$ cat config.mk
export PLATFORM = asap7
export DESIGN_NAME = rd_status_ctrl
export DESIGN_NICKNAME = d
export VERILOG_FILES = /design/src/rtl/fifo_pkg.sv /design/src/rtl/gray2bin.sv /design/src/rtl/rd_status_ctrl.sv
export SDC_FILE = /design/constraint.sdc
export NUM_CORES = 1
export LEC_CHECK = 0
export BUFFER_PORTS_ARGS = -buffer_cell BUFx4_ASAP7_75t_R
export CELL_PAD_IN_SITES_DETAIL_PLACEMENT = 1
export CELL_PAD_IN_SITES_GLOBAL_PLACEMENT = 2
export CORE_MARGIN = 1.5
export CORE_UTILIZATION = 34
export CORNER = TC
export CTS_CLUSTER_SIZE = 14
export DETAILED_ROUTE_END_ITERATION = 6
export GPL_TIMING_DRIVEN = 0
export PLACE_DENSITY_LB_ADDON = 0.1
export SLEW_MARGIN = 15
export SYNTH_ARGS = -nofsm -noshare
export SYNTH_HDL_FRONTEND = slang
export SYNTH_SLANG_ARGS = --single-unit
export TNS_END_PERCENT = 5
$ cat constraint.sdc
# times in ps, capacitances in fF
create_clock -name rd_clk -period 720 [get_ports rd_clk]
set_input_delay 180 -clock rd_clk [delete_from_list [all_inputs] [get_ports rd_clk]]
set_output_delay 180 -clock rd_clk [all_outputs]
set_load 3 [all_outputs]
$ cat src/rtl/fifo_pkg.sv
// Gray/binary helpers shared by the read- and write-side FIFO status controllers.
package fifo_pkg;

  localparam int MAX_ADDR_SIZE = 16;
  localparam int FN_W = MAX_ADDR_SIZE + 1;

  function automatic logic [FN_W-1:0] bin2gray(input logic [FN_W-1:0] bin, input int width);
    logic [FN_W-1:0] g;
    g = (bin >> 1) ^ bin;
    for (int i = 0; i < FN_W; i++) begin
      if (i >= width) g[i] = 1'b0;
    end
    return g;
  endfunction

  // Bits above width are masked first so stray upper bits never leak into the prefix XOR.
  function automatic logic [FN_W-1:0] gray2bin(input logic [FN_W-1:0] gray, input int width);
    logic [FN_W-1:0] gm;
    logic [FN_W-1:0] b;
    gm = gray;
    for (int i = 0; i < FN_W; i++) begin
      if (i >= width) gm[i] = 1'b0;
    end
    b = '0;
    for (int i = 0; i < FN_W; i++) begin
      b[i] = ^(gm >> i);
    end
    return b;
  endfunction

endpackage

$ cat src/rtl/gray2bin.sv
// Gray-to-binary converter: each binary bit is the XOR of all Gray bits at or above it.
module gray2bin #(
  parameter int WIDTH = 5
) (
  input  logic [WIDTH-1:0] gray,
  output logic [WIDTH-1:0] bin
);

  always_comb begin
    bin = '0;
    for (int i = 0; i < WIDTH; i++) begin
      bin[i] = ^(gray >> i);
    end
  end

endmodule

$ cat src/rtl/rd_status_ctrl.sv
// Read-domain pointer/status controller for the async FIFO: pointers, empty,
// fill level, almost-empty, read-valid strobe and sticky underflow.
module rd_status_ctrl
  import fifo_pkg::*;
#(
  parameter  int ADDR_SIZE = 4,
  localparam int PTR_W     = ADDR_SIZE + 1
) (
  input  logic                 rd_clk,
  input  logic                 rd_rst,
  input  logic                 rd_inc,
  input  logic [PTR_W-1:0]     wr_q2_ptr,
  input  logic [PTR_W-1:0]     rd_ae_thresh,
  input  logic                 rd_underflow_clr,
  output logic [PTR_W-1:0]     rd_ptr,
  output logic [ADDR_SIZE-1:0] rd_addr,
  output logic                 rd_empty,
  output logic                 rd_almost_empty,
  output logic [PTR_W-1:0]     rd_level,
  output logic                 rd_valid,
  output logic                 rd_underflow
);

  if (ADDR_SIZE < 2 || ADDR_SIZE > MAX_ADDR_SIZE) begin : g_bad_addr_size
    $error("rd_status_ctrl: ADDR_SIZE must be in 2..16");
  end

  logic [PTR_W-1:0] rd_bin_q, rd_bin_d;
  logic [PTR_W-1:0] rd_ptr_q, rd_ptr_d;
  logic [PTR_W-1:0] rd_level_q, rd_level_d;
  logic             rd_empty_q, rd_empty_d;
  logic             rd_ae_q, rd_ae_d;
  logic             rd_valid_q, rd_valid_d;
  logic             rd_underflow_q, rd_underflow_d;
  logic [PTR_W-1:0] wr_bin;
  logic             accept;

  gray2bin #(.WIDTH(PTR_W)) u_wr_gray2bin (
    .gray (wr_q2_ptr),
    .bin  (wr_bin)
  );

  // Status is computed from the post-read pointer so a last-entry read raises empty on the same edge.
  always_comb begin
    accept         = rd_inc & ~rd_empty_q;
    rd_bin_d       = rd_bin_q + PTR_W'(accept);
    rd_ptr_d       = PTR_W'(bin2gray(FN_W'(rd_bin_d), PTR_W));
    rd_level_d     = wr_bin - rd_bin_d;
    rd_empty_d     = (rd_ptr_d == wr_q2_ptr);
    rd_ae_d        = (rd_level_d <= rd_ae_thresh);
    rd_valid_d     = accept;
    rd_underflow_d = (rd_inc & rd_empty_q) | (rd_underflow_q & ~rd_underflow_clr);
  end

  always_ff @(posedge rd_clk or posedge rd_rst) begin
    if (rd_rst) begin
      rd_bin_q       <= '0;
      rd_ptr_q       <= '0;
      rd_level_q     <= '0;
      rd_empty_q     <= 1'b1;
      rd_ae_q        <= 1'b1;
      rd_valid_q     <= 1'b0;
      rd_underflow_q <= 1'b0;
    end else begin
      rd_bin_q       <= rd_bin_d;
      rd_ptr_q       <= rd_ptr_d;
      rd_level_q     <= rd_level_d;
      rd_empty_q     <= rd_empty_d;
      rd_ae_q        <= rd_ae_d;
      rd_valid_q     <= rd_valid_d;
      rd_underflow_q <= rd_underflow_d;
    end
  end

  assign rd_ptr          = rd_ptr_q;
  assign rd_addr         = rd_bin_q[ADDR_SIZE-1:0];
  assign rd_empty        = rd_empty_q;
  assign rd_almost_empty = rd_ae_q;
  assign rd_level        = rd_level_q;
  assign rd_valid        = rd_valid_q;
  assign rd_underflow    = rd_underflow_q;

endmodule
* Yosys cells after proc, flatten, opt, wreduce, memory -nomap -nowiden *
Cells that the tools add are included.

operators by class
  shift operators = 0
  reduce and logical (&&, ||, !) cells = 5
  bitwise logic cells = 7
  add/sub/neg operators = 2
  div/mod/pow operators = 0
  multiply operators = 0
  multiplexer cells = 0
  magnitude comparators = 1
  equality and inequality tests = 1

operators with widths
  kind              count
  $reduce_xor 5->1  5
  $add 5x1->5       1
  $eq 5x5->1        1
  $le 5x5->1        1
  $sub 5x5->5       1
  $xor 4x5->5       1
  $and 1x1->1       3
  $not 1->1         2
  $or 1x1->1        1

word-level totals
  output and inout port bits = 18
  memory bits (read-only) = 0
  bits in latches = 0
  word-level logic and storage cells = 23
  memories kept = 0
  register bits = 19
  memory bits (writable) = 0

* Longest topological paths before layout *
Gate-level depths: netlist of the first run.

  depth in word-level cells = 5
  depth in mapped cells = 14
  depth with buffers taken out = 14

* Modules after synthesis *
Synthesis of the first run repeated with hierarchy kept, for this count alone.

second synthesis, totals
  cell total of the unflattened synthesis = 104
  area total of the unflattened synthesis = 15.717 um^2

by module, submodules not included
  module          cells an instance  area each (um^2)  instances
  rd_status_ctrl  98                 14.828            1
  gray2bin        6                  0.889             1

* Worst setup path before layout of the first run *
No wires, ideal clock.

  path type = input-to-reg
  start = in wr_q2_ptr[3]
  end = reg rd_ae_q, in the netlist rd_almost_empty
  path buffers = 0
  cell stages on the path = 14
  slack = 142.6 ps
  library setup time = 18.8 ps
  data required time = 701.2 ps
  data arrival time = 558.6 ps
  cells stage by stage = XNOR2x2 XOR2x2 XOR2x2 XOR2x2 AND2x2 FAx1 INVx1 FAx1 INVx1 FAx1 INVx1 OA21x2 OA21x2 OA22x2

between the ends
  cells in the longest elaborated chain, start to end = 3

ends and longest elaborated chain
  element                 RTL line              text
  start: declaration      rd_status_ctrl.sv:12  input logic [PTR_W-1:0] wr_q2_ptr,
  $reduce_xor 5->1        gray2bin.sv:12        bin[i] = ^(gray >> i);
  $sub 5x5->5 (*)         rd_status_ctrl.sv:48  rd_level_d = wr_bin - rd_bin_d;
  net rd_level_d[3]       rd_status_ctrl.sv:30  logic [PTR_W-1:0] rd_level_q, rd_level_d;
  $le 5x5->1 (*)          rd_status_ctrl.sv:50  rd_ae_d = (rd_level_d <= rd_ae_thresh);
  net rd_ae_d             rd_status_ctrl.sv:32  logic rd_ae_q, rd_ae_d;
  end signal: assignment  rd_status_ctrl.sv:69  rd_ae_q <= rd_ae_d;
  end: declaration        rd_status_ctrl.sv:32

The timed path passes the listed nets; every way through them passes the cells marked *.

* Worst setup path in the final report of the first run *
  start = in wr_q2_ptr[4]
  end = reg rd_ae_q, in the netlist rd_almost_empty

The elaborated chain is that of the path after synthesis.

==> results of run 1 <==
## worst min-delay path: cells and delay by family (launching register included)
family	cells	cell delay, ps
DFF	1	56
AOI/OAI and AO/OA	1	20
buffers and inverters	1	10
## synthesized netlist by cell type (all sizes together)
| cell type | count | share of area |
|---|---|---|
| OA21 | 3 | 0.021 |
| XNOR2 | 15 | 0.17 |
| XOR2 | 3 | 0.033 |
| NAND2 | 3 | 0.018 |
| AO21 | 1 | 0.0060 |
| INV | 30 | 0.090 |
| OR5 | 1 | 0.0080 |
| MAJ | 1 | 0.0090 |
| DFFASRHQN | 18 | 0.47 |
| OA22 | 1 | 0.010 |
| AO221 | 2 | 0.020 |
| OAI21 | 2 | 0.016 |
| TIEHI | 1 | 0.0030 |
| AND2 | 7 | 0.042 |
| OR2 | 2 | 0.014 |
| AND5 | 1 | 0.0080 |
| FA | 3 | 0.042 |
| AND4 | 1 | 0.0070 |
| OR3 | 1 | 0.0060 |
| AO22 | 1 | 0.0090 |
| NOR2 | 1 | 0.0060 |
## sequential cells by signal, summed over array words and instances (netlist names)
signal,cells
rd_almost_empty,1
rd_bin_q,5
rd_empty,1
rd_level,5
rd_ptr,4
rd_underflow,1
rd_valid,1
## stage by stage
step | cell area, um2 | std cells | setup slack (ps) | util
after floorplan | 15.4 | 115 | 143 | -
after global placement | 19.9 | 192 | 96.5 | 0.489
after detailed placement | 19.9 | 192 | 93.4 | 0.489
after CTS | 20.1 | 195 | 141 | 0.495
after global routing | 20.1 | 195 | 127 | 0.495
final | 20.1 | 195 | 142 | 0.495
## logic make-up (layout without fill, tap and decap cells)
group / count (synthesis) / after routing / share of synthesized area
xor+xnor: 18 / 18 / 0.199
simple gates: 17 / 17 / 0.109
buf+inv: 30 / 64 / 0.0898
other cells: 1 / 18 / 0.00299
flops: 18 / 18 / 0.467
fa+ha+maj: 4 / 4 / 0.0509
compound gates: 10 / 10 / 0.0818
## layout make-up
| cell class | instances | share of cell area |
|---|---|---|
| clock buffers | 3 | 0.0109 |
| flip-flops and latches | 18 | 0.340 |
| tie cells | 18 | 0.0392 |
| multi-input cells | 49 | 0.320 |
| inverters | 30 | 0.0654 |
| repair buffers | 31 | 0.158 |
| well taps | 46 | 0.0668 |
## power by group through the flow
stage / Combinational [mW] / Sequential, mW / Clock, mW
finish: 0.146 / 0.0594 / 0.0129
detailed placement: 0.149 / 0.0606 / 0
CTS: 0.149 / 0.0596 / 0.0131
global route: 0.154 / 0.0603 / 0.0141
floorplan: 0.112 / 0.0597 / 0
global placement: 0.147 / 0.0603 / 0
## worst max path at each step
| stage | start | to | depth (start not counted) | slack [ps] |
|---|---|---|---|---|
| floorplan | wr_q2_ptr[3] | rd_almost_empty | 14 | 143 |
| global placement | wr_q2_ptr[4] | rd_almost_empty | 15 | 97 |
| detailed placement | wr_q2_ptr[4] | rd_almost_empty | 15 | 93 |
| CTS | wr_q2_ptr[4] | rd_almost_empty | 15 | 141 |
| global route | wr_q2_ptr[4] | rd_almost_empty | 15 | 127 |
| finish | wr_q2_ptr[4] | rd_almost_empty | 15 | 142 |
## routing by layer
layer | vias to the layer above | share of wire
M4 | 20 | 0.084
M2 | 501 | 0.37
M3 | 53 | 0.47
M6 | 0 | 0
M7 | - | 0
M5 | 0 | 0.077
M1 | 367 | -
==> metrics.txt, run 1 <==
gp weighted congestion roughly 0.48; Reg power frac 0.272; RSZ-0062 raised after global routing no; Pwr per Cell Area 10900 mW/mm2; die height approximately 9.6 um; Worst Tran Pin Value 161 ps; pin count of the biggest net entering global routing 19; Hold Path Origin rd_underflow; critical path cell sequence BUFx4 > XNOR2x2 > XOR2x2 > XOR2x2 > XOR2x2 > AND2x2 > FAx1 > INVx1 > FAx1 > INVx1 > FAx1 > INVx1 > OA21x2 > OA21x2 > OA22x2; total count of hold-check failures in the final report 0; Hold-fix buffers, CTS 0; RR Startpoint rd_empty; area of the multi-input gates between 6 and 7 um2; slowest stage delay, CP about 65 ps; Peak VDD IR ~2.3 mV; # IOs 32; crit path max fanout 5; first-pass GRT wire length roughly 440 um; Yosys reg bits 18; Core ar. a little over 40 um2; Combinational Power Share 0.669; Total GRT Usage 0.0389; DRC 0; Int Power ~140 uW; NumNets Final between 150 and 200; total number of yosys warnings 1; hold path cells 2; CTS sink cnt 18; WS Path Type input pin to flop; post-DP HPWL 247 um; H-tree depth 1; synth unique cells 23; Die W about 9.6 um; Rel. slew slack 0.498; ant diodes 0; Worst EP arrival 606 ps; post-route setup TNS 0 ps; M4 wire len 23 um; most used routing layer M2; Fillers approximately 290; Clock Skew about 3.3 ps; proportion of layout cells with a drive suffix above 1 0.436; Worst-path clk slew between 20 and 30 ps; status complete, no violations; CTS tree done; period utilization 0.803; post-route ant nets 0; root buf cell BUFx2; delay-heaviest family, CP XOR/XNOR gates; commonest non-fill, non-tap cell in the layout BUFx4; Psw 83.5 uW; vias in the first global route 968; R2R Setup Slk 295 ps; most frequent cells in the layout 31 x BUFx4, 30 x INVx1, 18 x DFFASRHQNx1, 18 x TIEHIx1, 14 x XNOR2x2; Num CTS Buffers 3; die area ~91 um2; per-cell routed wire length between 1 and 1.5 um; port buffer count 31; Slowest-stage cell, CP FAx1; max-slew violations 0; Worst Hold End rd_underflow; share of total power in the clock network 0.059; Routed Wire Length between 200 and 300 um; FF+latch area just under 7 um2; final number of setup-violating endpoints 0; Resized Gates After CTS 0; Clock Latency Late Sink 44 ps; clk buf depth 2; num rows 23; GR Util M4 0.0155; total power 219 uW; CP bufs+invs 4; initial DRC count 13; MaxCap Viol Count 0; total number of vias 941; Setup Fix Bufs, Post-CTS 0; worst r2r path cells 12; Worst R2R End rd_almost_empty; M3 usage 0.0764; synthesized area 14.6 um2; M3 routed WL roughly 130 um; Worst EP required 748 ps; Worst Hold Class flop to flop; starting density of the core 0.360; Area Overhead vs Synth 37.4%; Avg Cell Area, Syn 0.149 um2; post-synthesis cell count between 90 and 100; number of vias per cell approximately 4.8; M2 usage 0.0765; Min Clock Period, post-route 578 ps; WL M2 100 um; P_leak approximately 13 nW; Peak Freq about 1.7 GHz; CP endpoint kind flop; Switching Share 0.382; sequential share of the synthesized area 0.467; grt ovf 0; First-pass DRT Iterations 3; crit start category input pin; Worst Hold Slack 67.4 ps
Power figures use the tool's default switching activity.
==> run 2: changes to the inputs <==
- CORE_UTILIZATION: 34 -> 30
- clock period: 720 -> 485 ps (I/O delays scaled with it)
==> run 2 against run 1 <==
  * Combinational power rose by 51%
  * Core utilization fell by 4.6 points
  * Routed wire length rose by 0.37%
  * Count of clock-buffer cells in the layout rose by 1
  * Via count fell by 0.32%
  * Critical path depth did not move
  * Cell count rose by 4.6%
  * Setup slack got worse by 130 ps
  * Register-to-register slack got worse by 220 ps
  * Sequential power rose by 48%
  * First-iteration DRC count fell by 7.7%
  * Die area rose by 9.1%
==> metrics.txt, run 2 (same netlist as run 1, synthesis figures left out) <==
grt ovf 0 (unchanged); CTS tree done; post-route ant nets 0 (unchanged); # IOs 32 (unchanged); Rel. slew slack 0.515 (+0.0164); Num CTS Buffers 3 (unchanged); period utilization 0.983; CP bufs+invs 4 (unchanged); vias in the first global route 998 (+3.1%); delay-heaviest family, CP XOR/XNOR gates; commonest non-fill, non-tap cell in the layout INVx1; initial DRC count 12 (-1); MaxCap Viol Count 0 (unchanged); most frequent cells in the layout 30 x INVx1, 29 x BUFx4, 18 x DFFASRHQNx1, 18 x TIEHIx1, 14 x XNOR2x2; port buffer count 31 (unchanged); Peak VDD IR 2.24 mV (-4.5%); WS Path Type input pin to flop; Min Clock Period, post-route roughly 480 ps; gp weighted congestion 0.492 (+1.7%); Core ar. 47.0 um2 (+16%); status complete, no violations; Total GRT Usage 0.0363 (-0.00261); total power 335 uW (+53%); final setup margin 8.37 ps (-133 ps); Worst EP required 513 ps (-235 ps); Area Overhead vs Synth 44.4%; Fillers 306 (+6.6%); First-pass DRT Iterations 3 (unchanged); Clock Latency Late Sink 45 ps (about the same); Worst Hold Class flop to flop; ant diodes 0 (unchanged); Worst-path clk slew 31 ps (+2 ps); max-slew violations 0 (unchanged); Die W 9.98 um (+4.4%); Worst EP arrival 505 ps (-101 ps); per-cell routed wire length 1.34 um (-4.1%); Area after DPL 20.0 um2 (+0.88%); total number of vias 938 (-0.32%); pin count of the biggest net entering global routing 19 (unchanged); die height 9.98 um (+4.4%); clk buf depth 2 (unchanged); Slowest-stage cell, CP FAx1; design area 21.1 um2 (+5.1%); final number of setup-violating endpoints 0 (unchanged); number of vias per cell 4.60 (-4.7%); NumNets Final 172 (+2.4%); post-DP HPWL 244 um (-1.2%); DRC 0 (unchanged); first-pass GRT wire length 454 um (+3.2%); total count of hold-check failures in the final report 0 (unchanged); starting density of the core 0.311 (-0.0493); CP endpoint kind flop; crit start category input pin; Worst Tran Pin Value 155 ps (-5.24 ps); slowest stage delay, CP 61 ps (-4 ps); Clock Skew 3.70 ps (+0.352 ps); area of the multi-input gates 6.49 um2 (+0.91%); crit path max fanout 3 (-2); Worst Hold Slack 66.9 ps (-0.529 ps); P_leak 14.1 nW (+10%); Pwr per Cell Area 15900 mW/mm2 (+46%); post-place setup slack -76.4 ps (-170 ps); Hold-fix buffers, CTS 0 (unchanged); proportion of layout cells with a drive suffix above 1 0.455 (+0.0183); CTS sink cnt 18 (unchanged); final core utilization 0.449 (-0.0461); Routed Wire Length 274 um (+0.37%); num rows 25 (+8.7%); Peak Freq roughly 2.1 GHz; critical path cell sequence BUFx12f > XNOR2x2 > XOR2x2 > XOR2x2 > XOR2x2 > AND2x4 > FAx1 > INVx1 > FAx1 > INVx1 > FAx1 > INVx1 > OA21x2 > OA21x2 > OA22x2; FF+latch area 6.82 um2 (unchanged); H-tree depth 1 (unchanged); root buf cell BUFx2; die area 99.6 um2 (+9.1%); RSZ-0062 raised after global routing yes
[run 2: cell types whose count changed in the layout (fill, tap and decap cells not counted), sizes merged]
cell  delta
BUF      +5
[run 2: where the power goes]
| part | switching [mW] | internal (mW) | total, mW |
|---|---|---|---|
| registers | 0.0115 | 0.0767 | 0.0882 |
| logic | 0.0998 | 0.120 | 0.220 |
| clock network | 0.0133 | 0.0133 | 0.0266 |
| total | 0.125 | 0.210 | 0.335 |
[run 2: timing repair]
| item | CTS | global route |
|---|---|---|
| setup buffers | 4 | 0 |
| gates resized for setup | 6 | 0 |
| gates cloned | 0 | 0 |
| setup endpoints to repair | 1 | 1 |
| pin swaps | 9 | 5 |
[run 2: path summary, 6_finish.rpt]
check                        startpoint               to  slack (ps)  cells past startpoint
max reg2reg                    rd_empty  rd_almost_empty          72                     12
min                        rd_underflow     rd_underflow          67                      2
min reg2reg                rd_underflow     rd_underflow          67                      2
max                        wr_q2_ptr[3]  rd_almost_empty           8                     15
min in group asynchronous        rd_rst      rd_level[0]         116                      2
max in group asynchronous        rd_rst  rd_almost_empty         300                      2
[run 2: area by class of cell]
type	instances	share of cell area
clock buffer	4	0.0187
inverter	30	0.0622
multi-input combinational	49	0.308
sequential	18	0.323
tap	50	0.0691
tie	18	0.0373
timing repair buffer	35	0.182
[run 2: metrics by stage]
stage,TNS [ps],cells
2_1_floorplan,-28.4,115
3_3_place_gp,-92.7,196
5_1_grt,-9.06,204
3_5_place_dp,-95.3,196
4_1_cts,0,204
6_report,0,204
[run 2: layer usage]
layer | up-vias | track usage | wire length [um]
M1 | 375 | - | -
M2 | 501 | 0.0710 | 105
M3 | 42 | 0.0722 | 130
M4 | 20 | 0.0147 | 17
M5 | 0 | 0.0194 | 20
M6 | 0 | 0 | 0
M7 | - | 0 | 0
[run 2: worst min-delay path, stage by stage, from the launching register on]
cell and delay (ps):
DFFASRHQNx1 56, INVx1 10, AO22x1 20
==> run 3: changes to the inputs <==
- CORE_UTILIZATION: 30 -> 31
- SYNTH_HIERARCHICAL: not set -> 1
- SYNTH_MINIMUM_KEEP_SIZE: not set -> 0
==> run 3 against run 2 <==
  * The flow now finishes with violations (setup timing)
  * Via count is 13% higher
  * Flip-flop and latch count stayed put
  * Routed wire length is 14% higher
  * Global-route usage is 0.29 points higher
  * Setup slack worse by 9.8 ps
  * Count of clock-buffer cells in the layout stayed put
  * Hold slack better by 1.6 ps
==> metrics.txt, run 3 <==
post-route setup TNS -1.42 ps (-1.42 ps); Total GRT Usage 0.0393 (+0.00294); M3 usage 0.0783 (+0.00602); share of total power in the clock network 0.074 (-0.005); crit start category input pin; Combinational Power Share 0.682 (+0.025); most used routing layer M2; Area after DPL 21.1 um2 (+5.2%); GR Util M4 0.0145 (-0.000189); failing checks setup timing; Avg Cell Area, Syn 0.151 um2 (+1.4%); post-DP HPWL 252 um (+3.3%); Worst EP required 528 ps (+15 ps); Synth top area share 0.434 (-0.0329); Pwr per Cell Area 16500 mW/mm2 (+3.7%); slowest stage delay, CP 60 ps (about the same); crit path max fanout 3 (unchanged); design area 22.6 um2 (+7.2%); Yosys reg bits 18 (unchanged); post-synthesis cell count 104 (+6.1%); most common cell in the netlist INVx1; Clock Latency Late Sink 46 ps (about the same); total number of yosys warnings 33 (+32); CTS sink cnt 18 (unchanged); Slowest-stage cell, CP FAx1; final number of setup-violating endpoints 1 (+1); num rows 25 (unchanged); Int Power 232 uW (+10%); # IOs 32 (unchanged); dpl cells 202 (+3.1%); Worst Hold Slack 68.5 ps (+1.60 ps); max-slew violations 0 (unchanged); port buffer count 31 (unchanged); pin count of the biggest net entering global routing 19 (unchanged); hold path cells 2 (unchanged); top area cells in the synthesized netlist DFFASRHQNx1 43%, XNOR2x2 16%, INVx1 7.5%, XNOR2x1 3.3%, XOR2x2 3.1%; most frequent cells in the layout 27 x INVx1, 27 x BUFx4, 18 x DFFASRHQNx1, 18 x TIEHIx1, 16 x XNOR2x2; final setup margin -1.42 ps (-9.79 ps); First-pass DRT Iterations 2 (-1); asr flop ratio synth 1.00 (unchanged); DRC 0 (unchanged); die height 10.1 um (+1.4%); Peak Freq 2.06 GHz (-2.0%); clk buf depth 2 (unchanged); Die W 10.1 um (+1.4%); proportion of layout cells with a drive suffix above 1 0.497 (+0.0424); critical path cell sequence BUFx12f > XOR2x2 > XNOR2x2 > XOR2x1 > OR3x1 > FAx1 > INVx1 > FAx1 > AND2x2 > OR4x1 > AND4x1 > MAJx2 > MAJx2; Min Clock Period, post-route 486 ps (+9.79 ps); Psw 140 uW (+12%); number of vias per cell 4.91 (+6.8%); Worst EP arrival 529 ps (+25 ps); Worst Hold Class flop to flop; Rel. slew slack 0.492 (-0.0232); P_leak 15.3 nW (+9.1%); post-route ant nets 0 (unchanged); ys flop type DFFASRHQNx1; synth unique cells 28 (+22%); Worst Tran Pin Value 163 ps (+7.41 ps); MaxCap Viol Count 0 (unchanged); synth cell count leaders 27 x INVx1, 18 x DFFASRHQNx1, 16 x XNOR2x2, 5 x AND2x2; Core ar. 47.7 um2 (+1.6%); RSZ-0062 raised after global routing yes; total number of vias 1056 (+13%); per-cell routed wire length 1.46 um (+8.4%); ant diodes 0 (unchanged); grt ovf 0 (unchanged); M2 usage 0.0816 (+0.0106); synthesized area 15.7 um2 (+7.6%); worst r2r path cells 12 (unchanged); final core utilization 0.474 (+0.0249); CP endpoint kind flop; Reg power frac 0.244 (-0.019); CTS tree done; Worst-path clk slew 32 ps (about the same); Clock Skew 3.81 ps (+0.108 ps); sequential share of the synthesized area 0.434 (-0.0329); Post-Layout Cell Count 215 (+5.4%); total count of hold-check failures in the final report 0 (unchanged); gp weighted congestion 0.483 (-1.8%); Peak VDD IR 2.53 mV (+13%); Fillers 324 (+5.9%); Num CTS Buffers 3 (unchanged); initial DRC count 7 (-5); root buf cell BUFx2; WS Path Type input pin to flop; status finished, violations left; vias in the first global route 1038 (+4.0%); die area 102 um2 (+2.9%); starting density of the core 0.329 (+0.0185); first-pass GRT wire length 498 um (+9.7%); NumNets Final 182 (+5.8%); Area Overhead vs Synth 43.9%; H-tree depth 1 (unchanged); area leader, netlist DFFASRHQNx1; Routed Wire Length 313 um (+14%); period utilization 1.00 (+0.0202); Switching Share 0.377 (+0.00446)
[run 3: logic make-up (layout without fill, tap and decap cells)]
| family | count (synthesis) | count (layout) | synth area share |
|---|---|---|---|
| other | 1 | 18 | 0.00278 |
| buffers and inverters | 31 | 75 | 0.0918 |
| flip-flops | 18 | 18 | 0.434 |
| AND/OR/NAND/NOR | 18 | 18 | 0.112 |
| adder cells (fa/ha/maj) | 5 | 5 | 0.0510 |
| AO/OA/AOI/OAI | 8 | 8 | 0.0696 |
| XOR/XNOR | 23 | 23 | 0.238 |
[run 3: critical path: cells and delay by family]
family                   cells  cell delay, ps
adder cells (fa/ha/maj)      4             140
XOR/XNOR                     3             102
buffers and inverters        2              35
AND/OR/NAND/NOR              4             129
[run 3: layout make-up]
class	count	area [um2]	share of cell area
plain buffers	1	0.0729	0.00322
clock buffers	4	0.394	0.0174
inverters	30	1.37	0.0606
multi-input cells	54	7.41	0.328
flip-flops and latches	18	6.82	0.302
well taps	50	1.46	0.0645
tie cells	18	0.787	0.0348
repair buffers	40	4.30	0.190
[run 3: path summary, 6_finish.rpt]
| path | to | slack [ps] | from |
|---|---|---|---|
| min in group asynchronous | rd_level[3] | 117 | rd_rst |
| setup / recovery | rd_almost_empty | -1 | wr_q2_ptr[3] |
| hold reg to reg | rd_underflow | 69 | rd_underflow |
| setup reg to reg | rd_almost_empty | 37 | rd_bin_q[0] |
| hold / removal | rd_underflow | 69 | rd_underflow |
| max in group asynchronous | rd_empty | 296 | rd_rst |
[run 3: power groups by stage]
stage	sequential, mW	clock [mW]	combinational (mW)
global placement	0.0923	0	0.240
finish	0.0910	0.0274	0.254
global route	0.0925	0.0298	0.268
CTS	0.0911	0.0283	0.252
floorplan	0.0910	0	0.187
detailed placement	0.0928	0	0.242
[run 3: per-stage QoR]
step           total power [mW]  setup slack [ps]
6_report                  0.372             -1.42
5_1_grt                   0.390             -16.4
4_1_cts                   0.372              1.14
3_5_place_dp              0.335             -98.4
3_3_place_gp              0.332             -92.3
2_1_floorplan             0.278             -36.9
[run 3: layer usage]
metal	routed length (um)	part of all wire
M6	0	0
M3	154	0.49
M7	0	0
M5	18	0.058
M2	121	0.39
M4	19	0.061
[run 3: what timing repair did]
| action | in CTS | in global routing |
|---|---|---|
| resized for setup | 0 | 8 |
| setup endpoints to repair | 1 | 1 |
| hold buffers | 0 | 0 |
| setup buffers | 4 | 5 |
| gates cloned | 0 | 0 |
| pin swaps | 6 | 11 |
